===== src/rtl/road_ctrl_pkg.sv =====
// Shared types and timing helpers for the road-control button path.
package road_ctrl_pkg;

   typedef enum logic [2:0] {
      IDLE      = 3'd0,
      PRESS1    = 3'd1,
      GAP       = 3'd2,
      PRESS2    = 3'd3,
      LONG_HELD = 3'd4
   } press_state_t;

   // Clock cycles per millisecond tick.
   function automatic int unsigned tick_cyc(input int unsigned clk_hz);
      return clk_hz / 1000;
   endfunction

endpackage


===== src/rtl/ms_tick_gen.sv =====
// Millisecond prescaler: free-running 0..TICK_CYC-1 with a synchronous clear.
module ms_tick_gen #(
   parameter int unsigned TICK_CYC = 100_000
) (
   input  logic clk,
   input  logic rst,
   input  logic i_clr,
   output logic o_tick_c
);

   localparam int unsigned CNT_W = (TICK_CYC > 1) ? $clog2(TICK_CYC) : 1;

   logic [CNT_W-1:0] r_cnt;

   assign o_tick_c = (r_cnt == CNT_W'(TICK_CYC - 1));

   always_ff @(posedge clk) begin
      if (rst || i_clr) begin
         r_cnt <= '0;
      end else if (o_tick_c) begin
         r_cnt <= '0;
      end else begin
         r_cnt <= r_cnt + CNT_W'(1);
      end
   end

endmodule


===== src/rtl/button_press_classifier.sv =====
// Classifies debounced press/release pulses into short, long and double press events.
module button_press_classifier
   import road_ctrl_pkg::*;
#(
   parameter int unsigned CLK_HZ    = 100_000_000,
   parameter int unsigned LONG_MS   = 1000,
   parameter int unsigned DOUBLE_MS = 300
) (
   input  logic clk,
   input  logic rst,
   input  logic rising_edge,
   input  logic falling_edge,
   output logic short_press,
   output logic long_press,
   output logic double_press,
   output logic busy
);

   localparam int unsigned TICK_CYC = tick_cyc(CLK_HZ);
   localparam int unsigned MS_MAX   = (LONG_MS > DOUBLE_MS) ? LONG_MS : DOUBLE_MS;
   localparam int unsigned MS_W     = $clog2(MS_MAX + 1);

   press_state_t    r_state;
   press_state_t    w_next;
   logic [MS_W-1:0] r_ms_cnt;
   logic            w_tick;
   logic            w_clr;
   logic            w_rise;
   logic            w_fall;
   logic            w_long_to;
   logic            w_double_to;
   logic            w_short;
   logic            w_long;
   logic            w_double;

   // Simultaneous press and release carries no usable information.
   assign w_rise      = rising_edge & ~falling_edge;
   assign w_fall      = falling_edge & ~rising_edge;
   assign w_long_to   = w_tick && (r_ms_cnt == MS_W'(LONG_MS - 1));
   assign w_double_to = w_tick && (r_ms_cnt == MS_W'(DOUBLE_MS - 1));
   assign w_clr       = (w_next != r_state);
   assign busy        = (r_state != IDLE);

   ms_tick_gen #(
      .TICK_CYC (TICK_CYC)
   ) u_tick (
      .clk      (clk),
      .rst      (rst),
      .i_clr    (w_clr),
      .o_tick_c (w_tick)
   );

   always_ff @(posedge clk) begin
      if (rst) begin
         r_state <= IDLE;
      end else begin
         r_state <= w_next;
      end
   end

   // Edges are checked before timeouts so an edge wins a same-cycle tick.
   always_comb begin
      w_next   = r_state;
      w_short  = 1'b0;
      w_long   = 1'b0;
      w_double = 1'b0;
      case (r_state)
         IDLE: begin
            if (w_rise) w_next = PRESS1;
         end
         PRESS1: begin
            if (w_fall) begin
               w_next = GAP;
            end else if (w_long_to) begin
               w_next = LONG_HELD;
               w_long = 1'b1;
            end
         end
         GAP: begin
            if (w_rise) begin
               w_next = PRESS2;
            end else if (w_double_to) begin
               w_next  = IDLE;
               w_short = 1'b1;
            end
         end
         PRESS2: begin
            if (w_fall) begin
               w_next   = IDLE;
               w_double = 1'b1;
            end else if (w_long_to) begin
               w_next = LONG_HELD;
               w_long = 1'b1;
            end
         end
         LONG_HELD: begin
            if (w_fall) w_next = IDLE;
         end
         default: w_next = IDLE;
      endcase
   end

   // Elapsed milliseconds in the current state, saturating.
   always_ff @(posedge clk) begin
      if (rst || w_clr) begin
         r_ms_cnt <= '0;
      end else if (w_tick && (r_ms_cnt != {MS_W{1'b1}})) begin
         r_ms_cnt <= r_ms_cnt + MS_W'(1);
      end
   end

   always_ff @(posedge clk) begin
      if (rst) begin
         short_press  <= 1'b0;
         long_press   <= 1'b0;
         double_press <= 1'b0;
      end else begin
         short_press  <= w_short;
         long_press   <= w_long;
         double_press <= w_double;
      end
   end

endmodule

===== config.mk =====
export PLATFORM = asap7
export DESIGN_NAME = button_press_classifier
export DESIGN_NICKNAME = d
export VERILOG_FILES = /design/src/rtl/road_ctrl_pkg.sv /design/src/rtl/ms_tick_gen.sv /design/src/rtl/button_press_classifier.sv
export SDC_FILE = /design/constraint.sdc
export NUM_CORES = 1
export LEC_CHECK = 0
export BUFFER_PORTS_ARGS = -buffer_cell BUFx2_ASAP7_75t_R
export CORE_MARGIN = 1
export CORE_UTILIZATION = 45
export CORNER = BC
export DETAILED_ROUTE_END_ITERATION = 8
export GPL_TIMING_DRIVEN = 0
export HOLD_SLACK_MARGIN = 8.0
export PLACE_DENSITY = 0.66
export SKIP_LAST_GASP = 1
export SYNTH_ARGS = -nofsm -noshare
export SYNTH_HDL_FRONTEND = slang
export SYNTH_SLANG_ARGS = --single-unit

===== constraint.sdc =====
# times in ps, capacitances in fF
create_clock -name clk -period 750 [get_ports clk]
set_clock_uncertainty 5 [all_clocks]
set_input_delay 112.5 -clock clk [delete_from_list [all_inputs] [get_ports clk]]
set_output_delay 112.5 -clock clk [all_outputs]
set_load 2 [all_outputs]

; ---- Word level (Yosys, flattened, before mapping)
; Index checks and enable logic that the tools add are counted.
[word_totals]
word_cells = 46
input_bits = 4
out_inout_bits = 4
regBits = 33
[op_classes]
reduce_logical = 11
eq_ne = 9
mux = 11
n_bitwise = 7
addsub = 2
[ops]
columns = op, n
row1 = $mux 3, 7
row2 = $add 17x1->17 const B, 1
row3 = $eq 17x17->1 const B, 1
row4 = $pmux 3 s5, 1
row5 = $add 10x1->10 const B, 1
row6 = $eq 10x10->1 const B, 1
row7 = $eq 10x9->1 const B, 1
row8 = $ne 10x10->1 const B, 1
row9 = $eq 3x2->1 const B, 2
row10 = $reduce_or 2->1, 3
row11 = $reduce_or 3->1, 2
row12 = $not 1->1, 5
row13 = $eq 3x1->1 const B, 1
row14 = $eq 3x3->1 const B, 1
row15 = $logic_and 1x1->1, 3
row16 = $logic_not 3->1, 1
row17 = $mux 1, 3
row18 = $ne 3x3->1, 1
row19 = $reduce_bool 3->1, 1
row20 = $and 1x1->1, 2
row21 = $logic_or 1x1->1, 1

; ---- Depth between registers and ports, before layout
; Gate-level depths: netlist of the first run.
[logic_depth]
ltp_word = 8
mapped_depth = 8
depth_no_buf = 7

; ---- Cells and area by module
; Synthesis of the first run repeated with hierarchy kept, for this count alone.
[unflattened]
hier_cells = 189
hier_area_um2 = 25.063
[by_module_without_submodules]
columns = mod, area_each_um2, cells_per_inst, n_inst
row1 = button_press_classifier, 12.991, 106, 1
row2 = ms_tick_gen, 12.072, 83, 1

; ---- Worst setup path before layout of the first run
; No wires, ideal clock.
[synth_timing]
path_type = flip-flop to flip-flop
start = reg u_tick.r_cnt[0]
end = reg u_tick.r_cnt[16]
required_time_ps = 729.8
arrival_time_ps = 269.9
path_buffers = 1
setup_time_ps = 15.2
slack_ps = 459.9
path_stages_with_launch = 9
cell_sequence = DFFHQNx1 -> OR5x2 -> OR5x1 -> BUFx3 -> OR3x2 -> OR3x2 -> OR3x1 -> XOR2x2 -> AND3x2
[synth_via]
elab_chain_len = 8
[synth_rtl]
columns = item, line
row1 = "start, declared", ms_tick_gen.sv:13  ; logic [CNT_W-1:0] r_cnt;
row2 = "start signal, assigned", ms_tick_gen.sv:23  ; r_cnt <= r_cnt + CNT_W'(1);
row3 = $eq 17x17->1, ms_tick_gen.sv:15  ; assign o_tick_c = (r_cnt == CNT_W'(TICK_CYC - 1));
row4 = "$logic_and 1x1->1, on equally long branches", "button_press_classifier.sv:39, button_press_classifier.sv:40"
row5 = "$mux 3, on equally long branches", "button_press_classifier.sv:74, button_press_classifier.sv:91, button_press_classifier.sv:82"
row6 = "$mux 3, on equally long branches", "button_press_classifier.sv:88, button_press_classifier.sv:72, button_press_classifier.sv:80"
row7 = $pmux 3 s5, button_press_classifier.sv:67  ; case (r_state)
row8 = $ne 3x3->1, button_press_classifier.sv:41  ; assign w_clr = (w_next != r_state);
row9 = $logic_or 1x1->1, ms_tick_gen.sv:18  ; if (rst || i_clr) begin
row10 = $reduce_or 2->1 (no source line), --
; Several ways; a longest one is shown, not always the timed one.
; A chain may end at the register's enable or synchronous reset.

; ---- Worst setup path in the final report of the first run
; Ends and elaborated chain as after synthesis.

==> results of run 1 <==
[cells in the final DEF (no fill, tap or decap), types with 2 or more instances in the layout]
master and n:
NAND2x1_ASAP7_75t_R 8, AOI21x1_ASAP7_75t_R 2, AND4x1_ASAP7_75t_R 5, OA21x2_ASAP7_75t_R 10
DFFHQNx1_ASAP7_75t_R 33, BUFx2_ASAP7_75t_R 14, OR5x1_ASAP7_75t_R 3, OR3x1_ASAP7_75t_R 7
AND3x1_ASAP7_75t_R 26, XOR2x2_ASAP7_75t_R 4, AND2x2_ASAP7_75t_R 10, INVx1_ASAP7_75t_R 30
OR4x1_ASAP7_75t_R 8, XNOR2x2_ASAP7_75t_R 7, BUFx4f_ASAP7_75t_R 2, OA211x2_ASAP7_75t_R 3
NOR2x1_ASAP7_75t_R 4, OAI21x1_ASAP7_75t_R 7, AO21x1_ASAP7_75t_R 4, OR3x2_ASAP7_75t_R 2
[power groups by stage]
stage | registers [mW] | logic [mW] | clock network [mW]
3_5_place_dp | 0.0706 | 0.00745 | 0
5_1_grt | 0.0679 | 0.00782 | 0.0497
2_1_floorplan | 0.0704 | 0.00603 | 0
6_report | 0.0679 | 0.00750 | 0.0474
3_3_place_gp | 0.0705 | 0.00741 | 0
4_1_cts | 0.0678 | 0.00748 | 0.0479
[worst paths after layout]
| path | endpoint | slack [ps] | cells after the start |
|---|---|---|---|
| setup / recovery | u_tick.r_cnt[16] | 451 | 8 |
| hold / removal | u_tick.r_cnt[4] | 43 | 2 |
| setup reg to reg | u_tick.r_cnt[16] | 451 | 8 |
| hold reg to reg | u_tick.r_cnt[4] | 43 | 2 |
[registers in the layout (all words and copies together), names as in the netlist]
register and cells:
double_press 1, short_press 1, r_state 3, long_press 1, r_ms_cnt 10, u_tick.r_cnt 17
[synth_stat cells]
| library cell | count | area [µm²] |
|---|---|---|
| OR2x2_ASAP7_75t_R | 1 | 0.08748 |
| DFFHQNx1_ASAP7_75t_R | 33 | 9.623 |
| OR3x1_ASAP7_75t_R | 7 | 0.6124 |
| XNOR2x2_ASAP7_75t_R | 7 | 1.123 |
| OA211x2_ASAP7_75t_R | 3 | 0.3499 |
| NOR3x1_ASAP7_75t_R | 1 | 0.1604 |
| OAI21x1_ASAP7_75t_R | 7 | 0.8165 |
| AND3x1_ASAP7_75t_R | 26 | 2.274 |
| AND3x2_ASAP7_75t_R | 1 | 0.1021 |
| BUFx3_ASAP7_75t_R | 1 | 0.08748 |
| OR5x2_ASAP7_75t_R | 1 | 0.1312 |
| OR2x4_ASAP7_75t_R | 1 | 0.1166 |
| NOR2x1_ASAP7_75t_R | 4 | 0.3499 |
| AND2x2_ASAP7_75t_R | 10 | 0.8748 |
| AND4x2_ASAP7_75t_R | 1 | 0.1166 |
| AND4x1_ASAP7_75t_R | 5 | 0.5103 |
| OR4x1_ASAP7_75t_R | 8 | 0.8165 |
| AOI21x1_ASAP7_75t_R | 2 | 0.2333 |
| NAND2x1_ASAP7_75t_R | 8 | 0.6998 |
| OA21x2_ASAP7_75t_R | 10 | 1.021 |
| OR5x1_ASAP7_75t_R | 3 | 0.3499 |
| OR3x2_ASAP7_75t_R | 2 | 0.2041 |
| XOR2x2_ASAP7_75t_R | 4 | 0.6415 |
| NAND3x1_ASAP7_75t_R | 1 | 0.1604 |
| OA31x2_ASAP7_75t_R | 1 | 0.2187 |
| INVx1_ASAP7_75t_R | 30 | 1.312 |
| OR3x4_ASAP7_75t_R | 1 | 0.1312 |
| BUFx2_ASAP7_75t_R | 2 | 0.1458 |
| AO21x1_ASAP7_75t_R | 4 | 0.3499 |
| OR4x2_ASAP7_75t_R | 1 | 0.1166 |
[area by class of cell]
cell class / instances / share of cell area, %
plain buffers: 3 / 0.8772
multi-input cells: 120 / 47.26
repair buffers: 7 / 1.919
flip-flops and latches: 33 / 36.18
clock buffers: 8 / 3.125
inverters: 30 / 4.934
well taps: 52 / 5.702
[worst min-delay path, cell delays in order (launching register included)]
cell and delay (ps):
DFFHQNx1_ASAP7_75t_R 44, NAND2x1_ASAP7_75t_R 7, AND3x1_ASAP7_75t_R 11
[routing by layer]
| metal | GRT usage, % | part of all wire, % |
|---|---|---|
| M2 | 12.13 | 42 |
| M3 | 11.68 | 49 |
| M4 | 2.030 | 5.9 |
| M5 | 1.529 | 2.4 |
| M6 | 0 | 0 |
| M7 | 0 | 0 |
[cell families (layout without fill, tap and decap cells)]
logic type | Yosys count | after routing | synth area share [%]
XOR/XNOR | 11 | 11 | 7.432
AND/OR/NAND/NOR | 82 | 82 | 32.92
buffers and inverters | 33 | 48 | 6.511
AO/OA/AOI/OAI | 27 | 27 | 12.59
flip-flops | 33 | 33 | 40.54
==> metrics.txt, run 1 <==
Hold/Removal Path Class=register to register; Resize count post-CTS=0; layout overhead on the synthesized area=12.04%; per-cell routed wire length=1.482 µm; NumNets Final=204; flops & latches, synth=33; die height=9.262 µm; largest fanout on the critical path=6; Achievable Freq=3.346 GHz; unrepaired setup endpoints after global routing=false; portion of total power attributed to sequential cells=55.3%; M2 routed wirelength after detailed routing=157 µm; maximum resistive drop on vdd=988.3 µV; routed vias=1580; required time worst endpoint=776 ps; launch instance of the worst register-to-register path=u_tick.r_cnt[0]; number of detailed-route iterations in the first pass=4; tightest hold margin=43.45 ps; hold buffer count at cts=0; pre-CTS setup slack=431.7 ps; dpl cell area=25.76 µm²; min cycle time layout=298.9 ps; leakage power summed over all cells=16.45 nW; number of placed instances, taps included=245; kind of capture point of the worst setup path=register; internal power contribution=0.09451 mW; post-DP HPWL=279 µm; Total Power Consumption=0.1227 mW; sequential area share after synthesis=40.54%; critical path cell sequence=OR5x2 -> OR5x1 -> BUFx3 -> OR3x2 -> OR3x2 -> OR3x1 -> XOR2x2 -> AND3x2; gate count of the mapped netlist=186; H-tree level count=2; Final Worst Setup Slack=451.1 ps; kind of start point of the critical path=register; initial core utilization=46.73%; area enclosed by the die boundary=85.78 µm²; root buf cell=BUFx2_ASAP7_75t_R; relative slew slack=85.97%; Final Hold Fails=0; CP peak stage delay=53 ps; Total Negative Setup Slacks=0 ps; register area=9.623 µm²; later-pin clock latency in the skew report=38 ps; kind of cell adding the most delay to the critical path=simple AND/OR/NAND/NOR gates; Syn. warnings=1; number of clock sinks seen by CTS=33; wire length of the first global-routing pass=634 µm; cell row count=26; crit path from=u_tick.r_cnt[0]; Mapped Area=23.74 µm²; power share of the clock group=38.6%; number of violations reported at the end of detailed-routing iteration 0=13; # DRC=0; CTS Buffer Depth=2; post-synthesis cell type count=30; Port Buffers=7; total wire length after detailed routing=375 µm; arrival time reported for the critical path endpoint=325 ps; Max stage delay cell, worst path=DFFHQNx1_ASAP7_75t_R; synthesized area per cell=0.1276 µm²; final instance area=26.59 µm²; Core Area=50.80 µm²; syn nets=190; Net Sw Frac=22.99%; grt total ovfl=0; total M3 wirelength after detailed routing=185 µm; remaining number of nets flagged by the antenna check after routing=0; status=completed; IO Count=8; max cap viols=0; number of setup violations in the final report=0; TritonCTS clock tree=done; combined area of the multi-input logic cells=12.57 µm²; Final Core Density=52.35%; share of power burned in combinational logic=6.1%; Final Cycle Share=39.85%; fill cell count=266; maximum number of pins on one net before global-route repair=11; Buf+Inv Stages, Crit Path=1; GP Congestion=0.5442; Post CTS Setup Buffer Count=0; type of the worst setup path=register to register; number of global-route vias before repair=1539; # diodes=0; clock transition time at the flip-flop clock pins of the worst setup and hold paths=23 ps; number of clock buffers inserted by TritonCTS=5; worst-margin pin slew=44.89 ps; power density relative to cell area=4615 nW/µm²; routed wl M4=22 µm; share of final-layout standard cells stronger than drive strength 1=30.85%; HP Start=u_tick.r_cnt[4]; die span in x=9.262 µm; vias per cell=6.245; Total GRT Usage=5.653%; crit-path most repeated cell=OR3x2_ASAP7_75t_R; Max Slew Vio Count=0; power spent charging and discharging nets=0.02821 mW; count of non-filler cells in the finished layout=253
Power figures use the tool's default switching activity.
==> run 2: changes to the inputs <==
--- a/config.mk
+++ b/config.mk
@@ -12,7 +12,7 @@
 export DETAILED_ROUTE_END_ITERATION = 8
 export GPL_TIMING_DRIVEN = 0
 export HOLD_SLACK_MARGIN = 8.0
-export PLACE_DENSITY = 0.66
+export PLACE_DENSITY = 0.68
 export SKIP_LAST_GASP = 1
 export SYNTH_ARGS = -nofsm -noshare
 export SYNTH_HDL_FRONTEND = slang
==> constraint.sdc (replaced) <==
# times in ps, capacitances in fF
create_clock -name clk -period 249 [get_ports clk]
set_clock_uncertainty 5 [all_clocks]
set_input_delay 37.35 -clock clk [delete_from_list [all_inputs] [get_ports clk]]
set_output_delay 37.35 -clock clk [all_outputs]
set_load 2 [all_outputs]
==> run 2 against run 1 <==
The run now ends with negative setup slack unresolved. Clock-buffer cell count down 1. Sequential power rose to 3.0 times the previous value. Sequential share of layout area shrank 2.4 points. Cell count increased by 6.3%. Clock power is 130% higher. Worst hold slack worse by 30 ps. Critical endpoint is now r_ms_cnt[7]. Largest cell class unchanged. Largest power group unchanged.
==> metrics.txt, run 2 (synthesis results as in run 1) <==
clock transition time at the flip-flop clock pins of the worst setup and hold paths=22 ps; count of non-filler cells in the finished layout=269; Final Hold Fails=0; power density relative to cell area=12190 nW/µm²; kind of capture point of the worst setup path=register; arrival time reported for the critical path endpoint=295 ps; type of the worst setup path=register to register; required time worst endpoint=281 ps; Max Slew Vio Count=0; launch instance of the worst register-to-register path=u_tick.r_cnt[0]; initial core utilization=46.73%; Achievable Freq=3.807 GHz; routed vias=1703; most common cell after layout, fill and taps aside=DFFHQNx1_ASAP7_75t_R; number of clock sinks seen by CTS=33; unrepaired setup endpoints after global routing=true; # diodes=0; post-DP HPWL=271 µm; H-tree level count=2; grt total ovfl=0; number of setup violations in the final report=27; wire length of the first global-routing pass=693 µm; register area=9.637 µm²; vias per cell=6.331; per-cell routed wire length=1.498 µm; leakage power summed over all cells=19.00 nW; root buf cell=BUFx2_ASAP7_75t_R; Hold/Removal Path Class=input port to register; share of final-layout standard cells stronger than drive strength 1=36.87%; NumNets Final=221; reg2reg end=r_ms_cnt[7]; number of detailed-route iterations in the first pass=2; CP peak stage delay=49 ps; status=finished, violations left; pre-CTS setup slack=-45.13 ps; maximum resistive drop on vdd=2111 µV; Crit. path cell count=9; total wire length after detailed routing=403 µm; Total GRT Usage=6.195%; critical path cell sequence=BUFx3 -> OR4x2 -> OR3x1 -> OR4x1 -> OA211x2 -> OA21x2 -> OA31x2 -> BUFx6f -> AND2x2; die span in x=9.262 µm; layout overhead on the synthesized area=20.09%; kind of cell adding the most delay to the critical path=simple AND/OR/NAND/NOR gates; combined area of the multi-input logic cells=13.03 µm²; max cap viols=0; Final Core Density=56.11%; relative slew slack=84.27%; number of flip-flops under the largest register name=17; # DRC=0; IO Count=8; failing checks=negative setup slack; commonest cells after routing, fill and taps aside=DFFHQNx1_ASAP7_75t_R, INVx1_ASAP7_75t_R, AND3x1_ASAP7_75t_R; CTS Buffer Depth=2; Max stage delay cell, worst path=DFFHQNx2_ASAP7_75t_R; R2R setup slack=-14 ps; Port Buffers=7; largest fanout on the critical path=7; min cycle time layout=262.7 ps; Final Cycle Share=105.5%; cell row count=26; biggest registers after layout=u_tick.r_cnt (17), r_ms_cnt (10), r_state (3); Buf+Inv Stages, Crit Path=2; number of clock buffers inserted by TritonCTS=5; CP endpoint=r_ms_cnt[7]; area enclosed by the die boundary=85.78 µm²; fill cell count=289; Final Worst Setup Slack=-13.70 ps; Core Area=50.80 µm²; number of placed instances, taps included=245; length in cells of the worst reg-to-reg path=9; remaining number of nets flagged by the antenna check after routing=0; number of violations reported at the end of detailed-routing iteration 0=39; die height=9.262 µm; kind of start point of the critical path=register; later-pin clock latency in the skew report=37 ps; TritonCTS clock tree=done; GP Congestion=0.5474; tightest hold margin=13.91 ps; number of global-route vias before repair=1651; worst-margin pin slew=50.33 ps; maximum number of pins on one net before global-route repair=10; largest register by flop count=u_tick.r_cnt; crit path from=u_tick.r_cnt[0]
==> run 2: area by class of cell <==
| cell class | instances | area share [%] |
|---|---|---|
| Clock buffer | 7 | 1.944 |
| Buffer | 3 | 1.330 |
| Multi-Input combinational cell | 120 | 45.73 |
| Tap cell | 52 | 5.320 |
| Sequential cell | 33 | 33.81 |
| Inverter | 30 | 4.604 |
| Timing Repair Buffer | 24 | 7.263 |
==> run 2: how the worst min path moves through the flow <==
stage | startpoint | to | slack [ps] | cells after the start
final | rst | r_state[1] | 14 | 3
after global routing | rst | r_state[1] | 13 | 3
after CTS | rst | r_state[1] | 13 | 3
after detailed placement | u_tick.r_cnt[4] | u_tick.r_cnt[4] | 43 | 2
after global placement | u_tick.r_cnt[4] | u_tick.r_cnt[4] | 42 | 2
after floorplan | rst | r_state[1] | 27 | 1
==> run 2: routing by layer <==
metal  share of wire [%]  routed length, µm  global-route usage (%)  up-vias
M7                     0                  0                       0        -
M6                     0                  0                       0        0
M4                   6.2                 25                   2.172       10
M2                    38                155                   12.82      912
M5                   2.0                  8                   1.726        0
M3                    53                214                   13.21       84
M1                     -                  -                       -      697
==> run 2: what timing repair did <==
item / in CTS / in global routing
pin swaps: 12 / 5
hold buffers: 1 / 0
resized for setup: 14 / 0
cloned: 2 / 0
endpoints found under the setup margin: 22 / 27
endpoints found under the hold margin: 1 / 0
setup buffers: 12 / 2
==> run 2: tightest hold or removal path, cell delays in order <==
cell and delay (ps):
BUFx2_ASAP7_75t_R 10, BUFx2_ASAP7_75t_R 15, AOI21x1_ASAP7_75t_R 6
==> run 2: power breakdown <==
group,switching [mW],total [mW],internal [mW]
Combinational,0.0168,0.0373,0.0205
Sequential,0.00218,0.203,0.201
Clock,0.0649,0.107,0.0418
==> run 2: stage by stage <==
stage	setup TNS (ps)	power, mW	area (µm²)
after CTS	-240.8	0.3484	28.33
final	-304.4	0.3474	28.50
after global routing	-419.5	0.3554	28.50
after floorplan	-45.02	0.2315	23.84
after detailed placement	-322.5	0.2361	25.86
after global placement	-316.4	0.2359	25.86
==> run 3: changes to the inputs <==
--- a/config.mk
+++ b/config.mk
@@ -5,6 +5,7 @@
 export SDC_FILE = /design/constraint.sdc
 export NUM_CORES = 1
 export LEC_CHECK = 0
+export ABC_AREA = 1
 export BUFFER_PORTS_ARGS = -buffer_cell BUFx2_ASAP7_75t_R
 export CORE_MARGIN = 1
 export CORE_UTILIZATION = 45
==> run 3 against run 2 <==
The flow now finishes without violations. First-iteration DRC count shrank 51%. Global-route usage shrank 1.0 points. Synthesized cell count grew 24%. Cell count up 17%. Flip-flop and latch count unchanged. Design area grew 21%. Via count rose by 4.7%. Non-clock buffer count fell by 8. Sequential power about the same. Register-to-register slack improved by 23 ps. Wire length down 2.0%.
==> metrics.txt, run 3 <==
status=completed; Total GRT Usage=5.145%; H-tree level count=2; combined area of the multi-input logic cells=18.88 µm²; fill cell count=367; async set-reset flop share out of synthesis=0%; largest register by flop count=u_tick.r_cnt; critical path cell sequence=INVx2 -> NOR2x1 -> NAND3x2 -> NOR3x2 -> AOI21x1 -> OAI21x1 -> NOR2x2 -> NAND3x2 -> BUFx12f -> AOI21x1; HP Start=rst; Syn. warnings=1; crit path from=u_tick.r_cnt[8]; post-DP HPWL=306.6 µm; power density relative to cell area=10030 nW/µm²; reg2reg end=u_tick.r_cnt[16]; number of violations reported at the end of detailed-routing iteration 0=19; pre-CTS setup slack=-1.388 ps; M4 layer usage reported by global route=1.563%; largest fanout on the critical path=10; largest area contributor in the netlist=DFFHQNx1_ASAP7_75t_R; grt total ovfl=0; layout overhead on the synthesized area=12.50%; max cap viols=0; clock transition time at the flip-flop clock pins of the worst setup and hold paths=23 ps; later-pin clock latency in the skew report=37 ps; number of flip-flops under the largest register name=17; post-synthesis cell type count=28; biggest registers after layout=u_tick.r_cnt (17), r_ms_cnt (10), r_state (3); number of clock sinks seen by CTS=33; kind of start point of the critical path=register; cell row count=30; ys flop type=DFFHQNx1_ASAP7_75t_R; IO Count=8; TritonCTS clock tree=done; worst min-delay path endpoint=short_press; vias per cell=5.678; remaining number of nets flagged by the antenna check after routing=0; NumNets Final=258; required time worst endpoint=273 ps; kind of capture point of the worst setup path=register; routed vias=1783; worst-margin pin slew=44.11 ps; syn nets=234; relative slew slack=86.22%; biggest area contributors in the synthesized netlist=DFFHQNx1_ASAP7_75t_R, XOR2x2_ASAP7_75t_R, NAND2x1_ASAP7_75t_R, NOR2x1_ASAP7_75t_R, NOR2x2_ASAP7_75t_R; Buf+Inv Stages, Crit Path=2; initial core utilization=45.97%; layer carrying the most global-route usage=M2; R2R setup slack=9 ps; length in cells of the worst reg-to-reg path=10; die height=10.24 µm; # DRC=0; gate count of the mapped netlist=230; Port Buffers=7; Hold/Removal Path Class=input port to register; cell types with the highest counts after synthesis=INVx1_ASAP7_75t_R, DFFHQNx1_ASAP7_75t_R, NAND2x1_ASAP7_75t_R, NOR2x1_ASAP7_75t_R, XOR2x2_ASAP7_75t_R; number of placed instances, taps included=297; number of global-route vias before repair=1670; Achievable Freq=4.171 GHz; launch instance of the worst register-to-register path=u_tick.r_cnt[8]; flops & latches, synth=33; CTS Buffer Depth=2; area enclosed by the die boundary=104.9 µm²; Final Core Density=51.71%; min cycle time layout=239.7 ps; share of final-layout standard cells stronger than drive strength 1=35.43%; Final Worst Setup Slack=9.277 ps; CP peak stage delay=46 ps; # diodes=0; unrepaired setup endpoints after global routing=false; sequential area share after synthesis=31.49%; tightest hold margin=21.12 ps; Mapped Area=30.56 µm²; total wire length after detailed routing=395 µm; die span in x=10.24 µm; maximum resistive drop on vdd=2006 µV; leakage power summed over all cells=21.66 nW; commonest cells after routing, fill and taps aside=INVx1_ASAP7_75t_R, DFFHQNx1_ASAP7_75t_R, NAND2x1_ASAP7_75t_R; number of detailed-route iterations in the first pass=2; kind of cell adding the most delay to the critical path=simple AND/OR/NAND/NOR gates; register area=9.681 µm²; Max Slew Vio Count=0; root buf cell=BUFx2_ASAP7_75t_R; most common cell after layout, fill and taps aside=INVx1_ASAP7_75t_R; arrival time reported for the critical path endpoint=263 ps; number of clock buffers inserted by TritonCTS=5; Final Hold Fails=0; cell count of the worst hold path=3; GP Congestion=0.5570; most frequent cell after synthesis=INVx1_ASAP7_75t_R; synthesized area per cell=0.1329 µm²; M3 Track Usage GR=9.766%; number of setup violations in the final report=0; per-cell routed wire length=1.258 µm; wire length of the first global-routing pass=684 µm; Core Area=66.48 µm²; maximum number of pins on one net before global-route repair=11; M2 global-route usage=12.20%; type of the worst setup path=register to register; Yosys top cell area share=31.49%; count of non-filler cells in the finished layout=314; Final Cycle Share=96.27%; Max stage delay cell, worst path=DFFHQNx1_ASAP7_75t_R
[run 3: changes by cell type in the layout (fill, tap and decap cells not counted), moves of 6 or more]
cell / previous run / this run
NOR2x1_ASAP7_75t_R: 3 / 21
NAND2x1_ASAP7_75t_R: 8 / 22
AND3x1_ASAP7_75t_R: 26 / 13
XOR2x2_ASAP7_75t_R: 4 / 16
NOR2x2_ASAP7_75t_R: 1 / 12
AND2x2_ASAP7_75t_R: 3 / 12
NAND3x1_ASAP7_75t_R: 1 / 9
AND2x4_ASAP7_75t_R: 7 / 0
OA21x2_ASAP7_75t_R: 10 / 4
OR3x1_ASAP7_75t_R: 7 / 1
OR4x1_ASAP7_75t_R: 8 / 2
[run 3: how the worst max path moves through the flow]
| stage | endpoint | cells after the start |
|---|---|---|
| 2_1_floorplan | u_tick.r_cnt[15] | 9 |
| 3_5_place_dp | u_tick.r_cnt[16] | 9 |
| 5_1_grt | u_tick.r_cnt[16] | 9 |
| 3_3_place_gp | u_tick.r_cnt[16] | 9 |
| 6_report | u_tick.r_cnt[16] | 10 |
| 4_1_cts | u_tick.r_cnt[16] | 9 |
[run 3: through the flow]
step / total power [mW] / setup TNS (ps) / instance area (µm²)
5_1_grt: 0.3553 / 0 / 34.38
3_3_place_gp: 0.2446 / -2.304 / 32.82
4_1_cts: 0.3468 / 0 / 33.39
6_report: 0.3447 / 0 / 34.38
3_5_place_dp: 0.2448 / -2.620 / 32.82
2_1_floorplan: 0.2402 / 0 / 30.56
[run 3: repair_timing]
item	4_1_cts	5_1_grt
setup buffers	0	10
endpoints found under the hold margin	0	0
gates resized for setup	1	5
setup endpoints to repair	2	10
hold buffers	0	0
pin swaps	0	5
[run 3: area by class of cell]
class                           count  share of cell area (%)
Sequential cell                    33                   28.16
Tap cell                           60                   5.089
Clock buffer                        7                   1.612
Buffer                              2                   1.018
Timing Repair Buffer               17                   4.029
Inverter                           39                   5.174
Multi-Input combinational cell    156                   54.92
[run 3: cells by family after synthesis]
group	count (synthesis)	share of synthesized area (%)
simple gates	112	41.84
buf+inv	41	6.918
flops	33	31.49
compound gates	25	9.781
xor+xnor	19	9.971
[run 3: power by group]
| part | internal, mW | leakage (nW) | total, mW | switching, mW |
|---|---|---|---|---|
| registers | 0.201 | 5.62 | 0.204 | 0.00280 |
| logic | 0.0134 | 15.7 | 0.0337 | 0.0202 |
| clock network | 0.0418 | 0.348 | 0.107 | 0.0652 |
[run 3: routing by layer]
layer	routed length, µm	share of wire, %	up-vias
M4	16	4.1	10
M2	178	45	960
M7	0	0	-
M6	0	0	0
M1	-	-	771
M3	190	48	42
M5	10	2.5	0
[run 3: worst reg2reg max path: stages (launching register included)]
cell and delay [ps]:
DFFHQNx1_ASAP7_75t_R 46, INVx2_ASAP7_75t_R 14, NOR2x1_ASAP7_75t_R 16, NAND3x2_ASAP7_75t_R 15, NOR3x2_ASAP7_75t_R 20, AOI21x1_ASAP7_75t_R 22
OAI21x1_ASAP7_75t_R 15, NOR2x2_ASAP7_75t_R 20, NAND3x2_ASAP7_75t_R 22, BUFx12f_ASAP7_75t_R 24, AOI21x1_ASAP7_75t_R 15
